<file path="config.mk">
export PLATFORM = asap7
export DESIGN_NAME = tree_space_arbiter
export DESIGN_NICKNAME = d
export VERILOG_FILES = /design/src/rtl/tree_space_arbiter_pkg.sv /design/src/rtl/tree_space_arbiter_rr_arbiter.sv /design/src/rtl/tree_space_arbiter.sv
export SDC_FILE = /design/constraint.sdc
export NUM_CORES = 1
export LEC_CHECK = 0
export ABC_CLOCK_PERIOD_IN_PS = 330
export BUFFER_PORTS_ARGS = -buffer_cell BUFx2_ASAP7_75t_R
export CAP_MARGIN = 25
export CORE_MARGIN = 2
export CORE_UTILIZATION = 46
export CORNER = WC
export DETAILED_ROUTE_END_ITERATION = 7
export PLACE_DENSITY = 0.78
export SLEW_MARGIN = 20
export SYNTH_ARGS = -nofsm -noshare
export SYNTH_HDL_FRONTEND = slang
export SYNTH_SLANG_ARGS = --single-unit
</file>
<file path="constraint.sdc">
# times in ps, capacitances in fF
create_clock -name aclk -period 330 [get_ports aclk]
set_clock_uncertainty 20 [all_clocks]
set_input_delay 49.5 -clock aclk [delete_from_list [all_inputs] [get_ports aclk]]
set_output_delay 49.5 -clock aclk [all_outputs]
set_load 2 [all_outputs]
</file>
<file path="src/rtl/tree_space_arbiter_pkg.sv">
// Shared types and helpers for the tree-space arbiter: allocation FSM states
// and the round-robin pointer advance.
package tree_space_arbiter_pkg;

  typedef enum logic [1:0] {
    ST_IDLE = 2'd0,
    ST_REQ  = 2'd1,
    ST_RESP = 2'd2
  } alloc_state_t;

  // Pointer to the engine after idx, wrapping at n.
  function automatic int rr_next(input int idx, input int n);
    return (idx + 1 >= n) ? 0 : idx + 1;
  endfunction

endpackage

</file>
<file path="src/rtl/tree_space_arbiter_rr_arbiter.sv">
// Combinational round-robin arbiter: the first requester at or after i_ptr
// (wrapping) wins.
module rr_arbiter #(
  parameter int N = 2,
  localparam int IW = (N > 1) ? $clog2(N) : 1
) (
  input  logic [N-1:0]  i_req,
  input  logic [IW-1:0] i_ptr,
  output logic [N-1:0]  o_grant,
  output logic [IW-1:0] o_idx,
  output logic          o_any
);

  always_comb begin
    int            w_pos;
    logic [IW-1:0] w_cand;
    o_grant = '0;
    o_idx   = '0;
    o_any   = 1'b0;
    w_pos   = 0;
    w_cand  = '0;
    for (int k = 0; k < N; k++) begin
      w_pos = int'(i_ptr) + k;
      if (w_pos >= N) w_pos = w_pos - N;
      w_cand = IW'(w_pos);
      if (!o_any && i_req[w_cand]) begin
        o_any           = 1'b1;
        o_idx           = w_cand;
        o_grant[w_cand] = 1'b1;
      end
    end
  end

endmodule

</file>
<file path="src/rtl/tree_space_arbiter.sv">
// Merges per-engine node allocation and free requests onto the single
// tree_space_manager allocation and free channels.
module tree_space_arbiter
  import tree_space_arbiter_pkg::*;
#(
  parameter int RAM_ADDR_WIDTH = 16,
  parameter int NB_ENGINE      = 2
) (
  input  logic                                aclk,
  input  logic                                aresetn,
  input  logic                                swrst,
  input  logic [NB_ENGINE-1:0]                eng_req_valid,
  output logic [NB_ENGINE-1:0]                eng_req_ready,
  output logic [NB_ENGINE*RAM_ADDR_WIDTH-1:0] eng_req_addr,
  input  logic [NB_ENGINE-1:0]                eng_free_valid,
  input  logic [NB_ENGINE-1:0]                eng_free_is_root,
  input  logic [NB_ENGINE*RAM_ADDR_WIDTH-1:0] eng_free_addr,
  output logic [NB_ENGINE-1:0]                eng_free_ready,
  output logic                                mgt_req_valid,
  input  logic                                mgt_req_ready,
  input  logic [RAM_ADDR_WIDTH-1:0]           mgt_req_addr,
  output logic                                mgt_free_valid,
  output logic                                mgt_free_is_root,
  output logic [RAM_ADDR_WIDTH-1:0]           mgt_free_addr,
  input  logic                                mgt_free_ready
);

  localparam int IW = (NB_ENGINE > 1) ? $clog2(NB_ENGINE) : 1;
  localparam int W  = RAM_ADDR_WIDTH;

  alloc_state_t        r_state;
  alloc_state_t        w_state_next;
  logic [IW-1:0]       r_idx;
  logic [IW-1:0]       r_req_ptr;
  logic [W-1:0]        r_req_addr;

  logic [NB_ENGINE-1:0] w_req_grant;
  logic [IW-1:0]        w_req_idx;
  logic                 w_req_any;

  logic                 r_free_full;
  logic                 r_free_is_root;
  logic [W-1:0]         r_free_addr;
  logic [IW-1:0]        r_free_ptr;

  logic [NB_ENGINE-1:0] w_free_grant;
  logic [IW-1:0]        w_free_idx;
  logic                 w_free_any;
  logic                 w_free_load;
  logic [W-1:0]         w_free_sel_addr;
  logic                 w_free_sel_root;

  rr_arbiter #(.N(NB_ENGINE)) u_req_arb (
    .i_req   (eng_req_valid),
    .i_ptr   (r_req_ptr),
    .o_grant (w_req_grant),
    .o_idx   (w_req_idx),
    .o_any   (w_req_any)
  );

  rr_arbiter #(.N(NB_ENGINE)) u_free_arb (
    .i_req   (eng_free_valid),
    .i_ptr   (r_free_ptr),
    .o_grant (w_free_grant),
    .o_idx   (w_free_idx),
    .o_any   (w_free_any)
  );

  always_comb begin
    w_state_next = r_state;
    case (r_state)
      ST_IDLE: if (w_req_any)     w_state_next = ST_REQ;
      ST_REQ:  if (mgt_req_ready) w_state_next = ST_REQ == r_state ? ST_RESP : r_state;
      ST_RESP:                    w_state_next = ST_IDLE;
      default:                    w_state_next = ST_IDLE;
    endcase
  end

  // The grant is registered in IDLE so a requester dropping out mid-grant
  // cannot redirect the address already being fetched.
  always_ff @(posedge aclk or negedge aresetn) begin
    if (!aresetn) begin
      r_state    <= ST_IDLE;
      r_idx      <= '0;
      r_req_ptr  <= '0;
      r_req_addr <= '0;
    end else if (swrst) begin
      r_state    <= ST_IDLE;
      r_idx      <= '0;
      r_req_ptr  <= '0;
      r_req_addr <= '0;
    end else begin
      r_state <= w_state_next;
      case (r_state)
        ST_IDLE: if (w_req_any) r_idx <= w_req_idx;
        ST_REQ:  if (mgt_req_ready) r_req_addr <= mgt_req_addr;
        ST_RESP: r_req_ptr <= IW'(rr_next(int'(r_idx), NB_ENGINE));
        default: ;
      endcase
    end
  end

  always_comb begin
    mgt_req_valid = (r_state == ST_REQ);
    eng_req_ready = '0;
    eng_req_addr  = '0;
    for (int i = 0; i < NB_ENGINE; i++) begin
      if (r_state == ST_RESP && r_idx == IW'(i)) begin
        eng_req_ready[i]        = 1'b1;
        eng_req_addr[i*W +: W]  = r_req_addr;
      end
    end
  end

  always_comb begin
    w_free_load     = ~r_free_full | mgt_free_ready;
    eng_free_ready  = w_free_load ? w_free_grant : '0;
    w_free_sel_addr = '0;
    w_free_sel_root = 1'b0;
    for (int i = 0; i < NB_ENGINE; i++) begin
      if (w_free_idx == IW'(i)) begin
        w_free_sel_addr = eng_free_addr[i*W +: W];
        w_free_sel_root = eng_free_is_root[i];
      end
    end
  end

  // Holding register refills in the same cycle the manager drains it, giving
  // one free per cycle while the manager keeps accepting.
  always_ff @(posedge aclk or negedge aresetn) begin
    if (!aresetn) begin
      r_free_full    <= 1'b0;
      r_free_is_root <= 1'b0;
      r_free_addr    <= '0;
      r_free_ptr     <= '0;
    end else if (swrst) begin
      r_free_full    <= 1'b0;
      r_free_is_root <= 1'b0;
      r_free_addr    <= '0;
      r_free_ptr     <= '0;
    end else if (w_free_load) begin
      r_free_full <= w_free_any;
      if (w_free_any) begin
        r_free_is_root <= w_free_sel_root;
        r_free_addr    <= w_free_sel_addr;
        r_free_ptr     <= IW'(rr_next(int'(w_free_idx), NB_ENGINE));
      end
    end
  end

  assign mgt_free_valid   = r_free_full;
  assign mgt_free_is_root = r_free_is_root;
  assign mgt_free_addr    = r_free_addr;

endmodule

</file>
Word level (Yosys, flattened, before mapping)
Index checks and enable logic that the tools add are counted.
Operators by class
  bitwise logic cells: 4
  mux-type cells: 59
  reductions and logical operators: 20
  $add $sub $neg: 8
  order comparisons: 12
  eq/ne operators: 6
Operators with widths (count)
  $mux W16: 9
  $mux W1: 40
  $mux W2: 7
  $reduce_bool A2 Y1: 7
  $ne A3 B2 Y1 const B: 3
  $add A1 B1 Y2 const B: 4
  $ge A2 B2 Y1 const B: 4
  $lt A1 B2 Y1 const B: 4
  $logic_and A1 B1 Y1: 6
  $reduce_and A2 Y1: 3
  $ge A1 B2 Y1 const B: 2
  $pmux W2 S2: 1
  $sub A1 B1 Y1 const B: 4
  $reduce_and A3 Y1: 1
  $demux W1 S1: 2
  $eq A1 B2 Y1 const A: 1
  $eq A2 B1 Y1 const B: 1
  $eq A2 B2 Y1 const B: 1
  $ge A1 B1 Y1 const B: 2
  $logic_not A1 Y1: 2
  $logic_not A2 Y1: 1
  $not A1 Y1: 2
  $or A2 B2 Y2: 1
  $or A1 B1 Y1: 1
Word-level totals
  bits of input ports: 59
  output and inout bits: 55
  logic and storage cells: 117
  register bits after elaboration: 39

Logic depth before layout (Yosys ltp)
Gate-level depths: netlist of run 1.
  word-level depth: 14
  depth in mapped cells: 6
  gate-level depth less buffers: 3

By module
From an unflattened synthesis of run 1, not the netlist that was laid out.
Unflattened totals
  cells, all modules: 246
  area total of the unflattened synthesis: 33.228 um^2
By module, submodules not included
  tree_space_arbiter: cells each 236, area an instance 32.295 um^2, instances 1
  rr_arbiter: cells each 5, area an instance 0.467 um^2, instances 2

Least setup slack after synthesis of run 1
Ideal clock, no wire load.
  path kind: flip-flop to output port
  from: register r_state[0]
  to: output port eng_req_addr[13]
  stages on the path, launching flop included: 6
  path slack: -19.0 ps
  data arrival time: 279.5 ps
  cells stage by stage: DFFASRHQNx1 > INVx1 > OR3x1 > BUFx3 > BUFx6f > NOR2x1
Between the ends
  longest elaborated chain between the ends: 3
RTL lines
  from (decl): RTL line tree_space_arbiter.sv:31  | alloc_state_t r_state;
  from (signal assigned): RTL line tree_space_arbiter.sv:93  | r_state <= w_state_next;
  $eq A2 B2 Y1: RTL line tree_space_arbiter.sv:108  | if (r_state == ST_RESP && r_idx == IW'(i)) begin
  $logic_and A1 B1 Y1: RTL line tree_space_arbiter.sv:108
  $mux W16: RTL line tree_space_arbiter.sv:108
  to (decl): RTL line tree_space_arbiter.sv:14  | output logic [NB_ENGINE*RAM_ADDR_WIDTH-1:0] eng_req_addr,
Every way passes these cells.

Worst setup path in the final report of run 1
  from: register r_state[0]
  to: output port eng_req_addr[20]
The elaborated chain is that of the path after synthesis.

==> impl_metrics.yaml, run 1 <==
final_layout:
  area_growth_from_synthesis_to_final_layout_pct: 55.5
  nNetsFinal: 542
  post_layout_nonfiller_instances: 548
  utilization_pct: 75.0
  drive_gt1_share_pct: 61.2
  antenna_cells_inserted: 0
  n_fill_cell: 356
route:
  drt_wl_total_um: 1080
  ant_nets: 0
  m4_length_um: 156
  wl_m3_um: 505
  drt_first_iter_violations: 71
  viasPerCell: 6.15
  detail_route.first_pass.iterations: 4
  num_vias: 3371
  m2Wirelength_um: 366
  detail_route.wl_per_cell_um: 1.97
  drt_drc_violations_left: 0
status:
  run_status: "finished with violations"
  violations: "negative setup slack"
yosys:
  yosys_register_bits: 39
  post_synth_main_area_contributors: "DFFASRHQNx1_ASAP7_75t_R, OA21x2_ASAP7_75t_R, NOR2x1_ASAP7_75t_R"
  synth_common_cells: "OA21x2_ASAP7_75t_R, INVx1_ASAP7_75t_R, DFFASRHQNx1_ASAP7_75t_R, NOR2x1_ASAP7_75t_R, AND2x2_ASAP7_75t_R"
  synthDominantAreaCellType: "DFFASRHQNx1_ASAP7_75t_R"
  synth-warning-count: 1
  synthesized_area_fraction_occupied_by_and_or_nand_nor_cells_pct: 20.4
  synth-adder-area-share_pct: 0
  synthXorXnorAreaFrac_pct: 0
  synth-compound-area-share_pct: 28.1
  syn-instance-count: 280
  synth-async-reset-ratio_pct: 100
  mean_instance_size_in_the_synthesized_netlist_um2: 0.132
  post-synth-top-count-cell: "OA21x2_ASAP7_75t_R"
  synth_comb_area_leader: "compound AO/OA/AOI/OAI gates"
  synthFlopType: "DFFASRHQNx1_ASAP7_75t_R"
  synth.yosys.seq_area_share_pct: 40.0
  yosysUniqueCellTypes: 21
  synth.top_cell.area_share_pct: 40.0
  mappedNetlistArea_um2: 36.9
timing:
  setup_viol_count_final: 71
  final_critical_path_setup_slack_ps: -105
  timing.final.hold_violations: 0
  maxSlewViolCount: 0
  worst-slew-pin-transition_ps: 163
  post-route-period-util_pct: 132
  slew-limit-headroom_pct: 49.0
  grt_setup_unrepaired: "yes"
  max_clock_freq_mhz: 2300
  minimum_clock_period_after_layout_ps: 435
  fin_worst_hold_slack_ps: 12.1
clock_network:
  clock_latency_ps: 78
  number_of_levels_in_the_clock_h_tree: 2
  number_of_sinks_handled_by_clock_tree_synthesis: 39
  clock_tree_from_tritoncts: "done"
  clock_input_transition_at_the_sequential_cells_of_the_worst_setup_and_hold_paths_ps: 55
  cts_buffers: 5
  cts-root-buf: "BUFx2_ASAP7_75t_R"
  cts_max_path_buffers: 2
worst_setup_path:
  setup.reg_to_reg.worst_slack_ps: -31
  worst_path_maximum_fanout: 6
  setup.worst_path.class: "register to primary output"
  timing.critical_path.to_type: "primary output"
  worst_r2r_endpoint: "r_req_addr[8]"
  worst_setup_path_startpoint: "r_state[0]"
  cp.required_ps: 261
  reg2reg_from: "r_state[1]"
  worst_setup_path_start_kind: "register"
  ff2ff_path_depth: 6
  arrival_ps: 365
grt:
  first_pass_grt_wire_length_um: 1700
  maximum_number_of_pins_on_one_net_before_global_route_repair: 23
  gr-usage-all-layers_pct: 7.74
  grt_overflow: 0
  first_global_vias: 3221
min_path:
  hold_path_end: "r_req_addr[4]"
  hold_path.class: "input pin to register"
  min_path_cells: 4
  hold_path.startpoint: "mgt_req_addr[4]"
placed_design:
  final_weighted_congestion_of_routability_driven_global_placement: 0.568
  dp.cells: 500
  place.port_buffers: 113
  place_ws_ps: -16.5
  post-dp-hpwl_um: 776
power:
  power.leakage_uw: 0.765
  powerDensity_nw_per_um2: 4410
  max-vdd-ir-drop_uv: 1800
floorplanning:
  design.die.area_um2: 168
  start_util_pct: 48.2
  ioPinCount: 114
  die_width_um: 13.0
  core_region_area_um2: 76.5
  floorplan.die.height_um: 13.0
  std_cell_rows: 32
run:
  drv_cap: 0
==> worst max-delay path by stage <==
stage,end,slack (ps),depth (start not counted)
finish,eng_req_addr[20],-105,5
global route,eng_req_addr[20],-120,5
CTS,eng_req_addr[17],-108,5
detailed placement,eng_req_addr[17],-17,4
global placement,eng_req_addr[17],-11,4
floorplan,eng_req_addr[13],-5,5
==> per-stage QoR <==
| stage | setup TNS [ps] | power [uW] | instance area (um^2) |
|---|---|---|---|
| 3_3_place_gp | -245 | 176 | 50.2 |
| 5_1_grt | -5048 | 263 | 57.4 |
| 6_report | -4332 | 253 | 57.4 |
| 3_5_place_dp | -327 | 177 | 50.2 |
| 4_1_cts | -4141 | 250 | 56.0 |
| 2_1_floorplan | -93.9 | 152 | 40.1 |
==> what timing repair did <==
| action | CTS | global route |
|---|---|---|
| cloned | 2 | 3 |
| endpoints found under the setup margin | 49 | 74 |
| hold buffers | 20 | 1 |
| resized for setup | 87 | 21 |
| pin swaps | 7 | 9 |
| setup buffers | 11 | 4 |
| endpoints found under the hold margin | 34 | 1 |
==> layout by cell type (no fill, tap or decap), types with 2 or more instances in the layout <==
| cell type | synthesis | routed |
|---|---|---|
| AND2x2_ASAP7_75t_R | 20 | 19 |
| INVx1_ASAP7_75t_R | 41 | 36 |
| TIEHIx1_ASAP7_75t_R | 1 | 39 |
| AOI211x1_ASAP7_75t_R | 17 | 17 |
| AND4x1_ASAP7_75t_R | 18 | 18 |
| OA21x2_ASAP7_75t_R | 53 | 53 |
| BUFx6f_ASAP7_75t_R | 4 | 45 |
| NOR2x1_ASAP7_75t_R | 35 | 11 |
| NOR2x2_ASAP7_75t_R | 0 | 24 |
| BUFx3_ASAP7_75t_R | 7 | 22 |
| AO21x1_ASAP7_75t_R | 18 | 18 |
| BUFx8_ASAP7_75t_R | 0 | 2 |
| NAND2x1_ASAP7_75t_R | 3 | 3 |
| BUFx2_ASAP7_75t_R | 12 | 120 |
| INVx2_ASAP7_75t_R | 1 | 2 |
| DFFASRHQNx1_ASAP7_75t_R | 39 | 39 |
| OR3x1_ASAP7_75t_R | 5 | 4 |
| INVx3_ASAP7_75t_R | 0 | 4 |
==> cells by family (layout without fill, tap and decap cells) <==
group,Yosys count,in the layout
AO/OA/AOI/OAI,91,91
AND/OR/NAND/NOR,83,83
buffers and inverters,66,232
flip-flops,39,39
other,1,39
==> layer usage <==
metal | vias up | GRT usage [%] | part of all wire, %
M4 | 56 | 4.43 | 14
M7 | - | 0 | 0
M3 | 264 | 15.0 | 47
M2 | 1759 | 16.2 | 34
M1 | 1292 | - | -
M5 | 0 | 2.27 | 4.9
M6 | 0 | 0 | 0
==> report_power, final <==
part	internal, uW	leakage, uW	total (uW)	switching, uW
clock	30.3	0.0123	64.8	34.5
combinational	50.9	0.673	95.5	43.9
sequential	84.9	0.0802	93.1	8.06
total	166	0.765	253	86.5
==> flip-flops by register name, summed over array words and instances, names as in the netlist <==
name and cells:
mgt_free_addr 16, r_req_addr 16, r_state 2, mgt_free_is_root 1, mgt_free_valid 1, r_free_ptr 1, r_idx 1, r_req_ptr 1
==> cell type report <==
cell class | instances | area, um^2 | share of cell area [%]
inverter | 42 | 1.98 | 3.45
tie | 39 | 1.71 | 2.97
clock buffer | 8 | 0.787 | 1.37
sequential | 39 | 14.8 | 25.7
timing repair buffer | 182 | 16.9 | 29.5
tap | 64 | 1.87 | 3.25
multi-input combinational | 174 | 19.4 | 33.7
==> worst max-delay path: stages (launching register included) <==
cell                     delay (ps)
DFFASRHQNx1_ASAP7_75t_R         102
INVx2_ASAP7_75t_R                22
OR3x2_ASAP7_75t_R                68
BUFx6f_ASAP7_75t_R               45
NOR2x2_ASAP7_75t_R               19
BUFx6f_ASAP7_75t_R               29
Note: power is estimated with default switching activity, not from simulation.
==> inputs of run 2 (changes only) <==
--- a/config.mk
+++ b/config.mk
@@ -5,6 +5,7 @@
 export SDC_FILE = /design/constraint.sdc
 export NUM_CORES = 1
 export LEC_CHECK = 0
+export ABC_AREA = 1
 export ABC_CLOCK_PERIOD_IN_PS = 330
 export BUFFER_PORTS_ARGS = -buffer_cell BUFx2_ASAP7_75t_R
 export CAP_MARGIN = 25
@@ -12,7 +13,7 @@
 export CORE_UTILIZATION = 46
 export CORNER = WC
 export DETAILED_ROUTE_END_ITERATION = 7
-export PLACE_DENSITY = 0.78
+export PLACE_DENSITY = 0.77
 export SLEW_MARGIN = 20
 export SYNTH_ARGS = -nofsm -noshare
 export SYNTH_HDL_FRONTEND = slang
==> run 2 against run 1 <==
Compared with the run above:
- synthesized cell count increased by 11%
- count of clock-buffer cells in the layout did not move
- global-route usage hardly changed
- sequential share of layout area shrank 3.3 points
- clock power rose by 1%
- total power up 6.8%
- the flow still finishes with violations (negative setup slack)
- final area increased by 15%
- critical path depth is the same
- flip-flop and latch count did not move
- via count is 6.5% higher
- worst setup slack better by 9.0 ps
- core utilization up 5.5 points
==> impl_metrics.yaml, run 2 <==
status:
  run_status: "finished with violations"
  violations: "negative setup slack"
clock_network:
  clock_input_transition_at_the_sequential_cells_of_the_worst_setup_and_hold_paths_ps: 56
  clock_latency_ps: 79
  number_of_sinks_handled_by_clock_tree_synthesis: 39
  cts_buffers: 5
  cts-root-buf: "BUFx2_ASAP7_75t_R"
  number_of_levels_in_the_clock_h_tree: 2
  clock_tree_from_tritoncts: "done"
  cts_max_path_buffers: 2
worst_setup_path:
  worst_path_maximum_fanout: 7
  setup.worst_path.class: "register to primary output"
  arrival_ps: 356
  cp.required_ps: 261
  worst_setup_path_start_kind: "register"
  timing.critical_path.to_type: "primary output"
power:
  powerDensity_nw_per_um2: 4110
  max-vdd-ir-drop_uv: 1940
  power.leakage_uw: 0.885
timing:
  post_route_setup_tns_ps: -4977
  worst-slew-pin-transition_ps: 123
  final_critical_path_setup_slack_ps: -95.9
  post-route-period-util_pct: 129
  maxSlewViolCount: 0
  grt_setup_unrepaired: "yes"
  setup_viol_count_final: 74
  timing.final.hold_violations: 0
  slew-limit-headroom_pct: 61.6
  minimum_clock_period_after_layout_ps: 426
  max_clock_freq_mhz: 2350
yosys:
  mean_instance_size_in_the_synthesized_netlist_um2: 0.127
  synth.yosys.seq_area_share_pct: 37.4
  synth_common_cells: "NAND2x1_ASAP7_75t_R, INVx1_ASAP7_75t_R, DFFASRHQNx1_ASAP7_75t_R, OAI21x1_ASAP7_75t_R, AND2x2_ASAP7_75t_R"
  mappedNetlistArea_um2: 39.5
  post_synth_main_area_contributors: "DFFASRHQNx1_ASAP7_75t_R, NAND2x1_ASAP7_75t_R, OAI21x1_ASAP7_75t_R"
  synthFlopType: "DFFASRHQNx1_ASAP7_75t_R"
  syn-instance-count: 312
  synth-warning-count: 1
  post-synth-top-count-cell: "NAND2x1_ASAP7_75t_R"
  synthDominantAreaCellType: "DFFASRHQNx1_ASAP7_75t_R"
  yosysUniqueCellTypes: 27
  yosys_register_bits: 39
  synth.top_cell.area_share_pct: 37.4
  synth-async-reset-ratio_pct: 100
floorplanning:
  floorplan.die.height_um: 13.3
  std_cell_rows: 33
  core_region_area_um2: 81.8
  start_util_pct: 48.3
  design.die.area_um2: 176
  ioPinCount: 114
  die_width_um: 13.3
route:
  wl_m3_um: 589
  detail_route.wl_per_cell_um: 1.78
  detail_route.first_pass.iterations: 4
  maxUsedRoutingLayer: "M5"
  viasPerCell: 5.57
  ant_nets: 0
  drt_drc_violations_left: 0
  m4_length_um: 141
  drt_first_iter_violations: 65
  m2Wirelength_um: 367
  num_vias: 3591
  drt_wl_total_um: 1150
final_layout:
  antenna_cells_inserted: 0
  utilization_pct: 80.5
  final_cell_mix: "BUFx2_ASAP7_75t_R, INVx1_ASAP7_75t_R, DFFASRHQNx1_ASAP7_75t_R, TIEHIx1_ASAP7_75t_R, NAND2x1_ASAP7_75t_R"
  most_common_cell_after_layout_fill_and_taps_aside: "BUFx2_ASAP7_75t_R"
  area_growth_from_synthesis_to_final_layout_pct: 66.7
  n_fill_cell: 347
  multiInputGateArea_um2: 23.0
  seq_area_um2: 14.8
  drive_gt1_share_pct: 57.3
  nNetsFinal: 637
placed_design:
  place.port_buffers: 113
  final_weighted_congestion_of_routability_driven_global_placement: 0.562
  post-dp-hpwl_um: 795
grt:
  first_global_vias: 3514
  maximum_number_of_pins_on_one_net_before_global_route_repair: 26
  grt_overflow: 0
  gr-usage-all-layers_pct: 7.74
  first_pass_grt_wire_length_um: 1800
min_path:
  hold_path.class: "input pin to register"
run:
  drv_cap: 0
## run 2: cell count changes in the layout (fill, tap and decap cells not counted), sizes merged, moves of 4 or more
cell	before	now
AND2	20	32
AO21	18	1
AOI211	17	2
BUF	190	244
OA21	53	1
AND4	18	0
AOI21	1	11
OAI21	0	35
INV	42	63
OR3	5	1
NAND3	0	16
NAND2	3	65
NOR2	35	22
## run 2: final timing paths
check	start	to	slack, ps	cells after the start
max reg2reg	r_state[0]	r_req_addr[11]	-75	9
min reg2reg	mgt_free_is_root	mgt_free_is_root	79	3
min in group asynchronous	aresetn	mgt_free_valid	14	4
max in group asynchronous	aresetn	mgt_free_addr[1]	225	4
max	r_state[1]	eng_req_addr[23]	-96	5
min	mgt_req_addr[3]	r_req_addr[3]	5	4
## run 2: final cells by class
class	count	share of cell area [%]
tie cells	39	2.59
flip-flops and latches	39	22.4
multi-input cells	194	34.9
inverters	62	4.67
clock buffers	8	1.20
repair inverters	1	0.177
well taps	66	2.92
repair buffers	236	31.1
## run 2: critical path: stages, from the launching register on
cell and delay, ps:
DFFASRHQNx1_ASAP7_75t_R 110, INVx2_ASAP7_75t_R 28, AND3x4_ASAP7_75t_R 54, BUFx12f_ASAP7_75t_R 32
AND2x4_ASAP7_75t_R 28, BUFx6f_ASAP7_75t_R 23
## run 2: layer usage
| metal | GRT usage [%] | vias to the layer above |
|---|---|---|
| M1 | - | 1426 |
| M2 | 14.6 | 1877 |
| M3 | 16.3 | 235 |
| M4 | 4.30 | 53 |
| M5 | 2.44 | 0 |
| M6 | 0 | 0 |
| M7 | 0 | - |
## run 2: cell families (layout without fill, tap and decap cells)
kind of cell	Yosys count	in the layout	share of synthesized area, %
other cells	1	39	0.111
simple gates	143	143	35.9
buf+inv	78	307	11.4
flops	39	39	37.4
compound gates	51	51	15.2
## run 2: power by group
group	leakage [uW]	internal [uW]	total (uW)	switching, uW
clock	0.0123	30.3	65.6	35.3
sequential	0.0787	83.2	87.4	4.04
combinational	0.794	52.4	118	64.3
## run 2: timing repair
action,CTS,global route
setup endpoints to repair,71,76
hold buffers,77,7
endpoints found under the hold margin,50,7
pin swaps,4,7
setup buffers,9,4
gates resized for setup,85,45
cloned,4,1
## run 2: stage by stage
stage                     hold WS, ps  cells  area [um^2]  setup WS (ps)  total power (uW)
after detailed placement         49.6    537         53.3          -17.7               177
after floorplan                  1.25    350         42.7          -37.8               150
after CTS                       0.104    635         63.5          -92.5               261
after global placement           50.2    537         53.3          -11.4               176
after global routing            0.785    645         65.9           -110               281
final                            4.62    645         65.9          -95.9               271
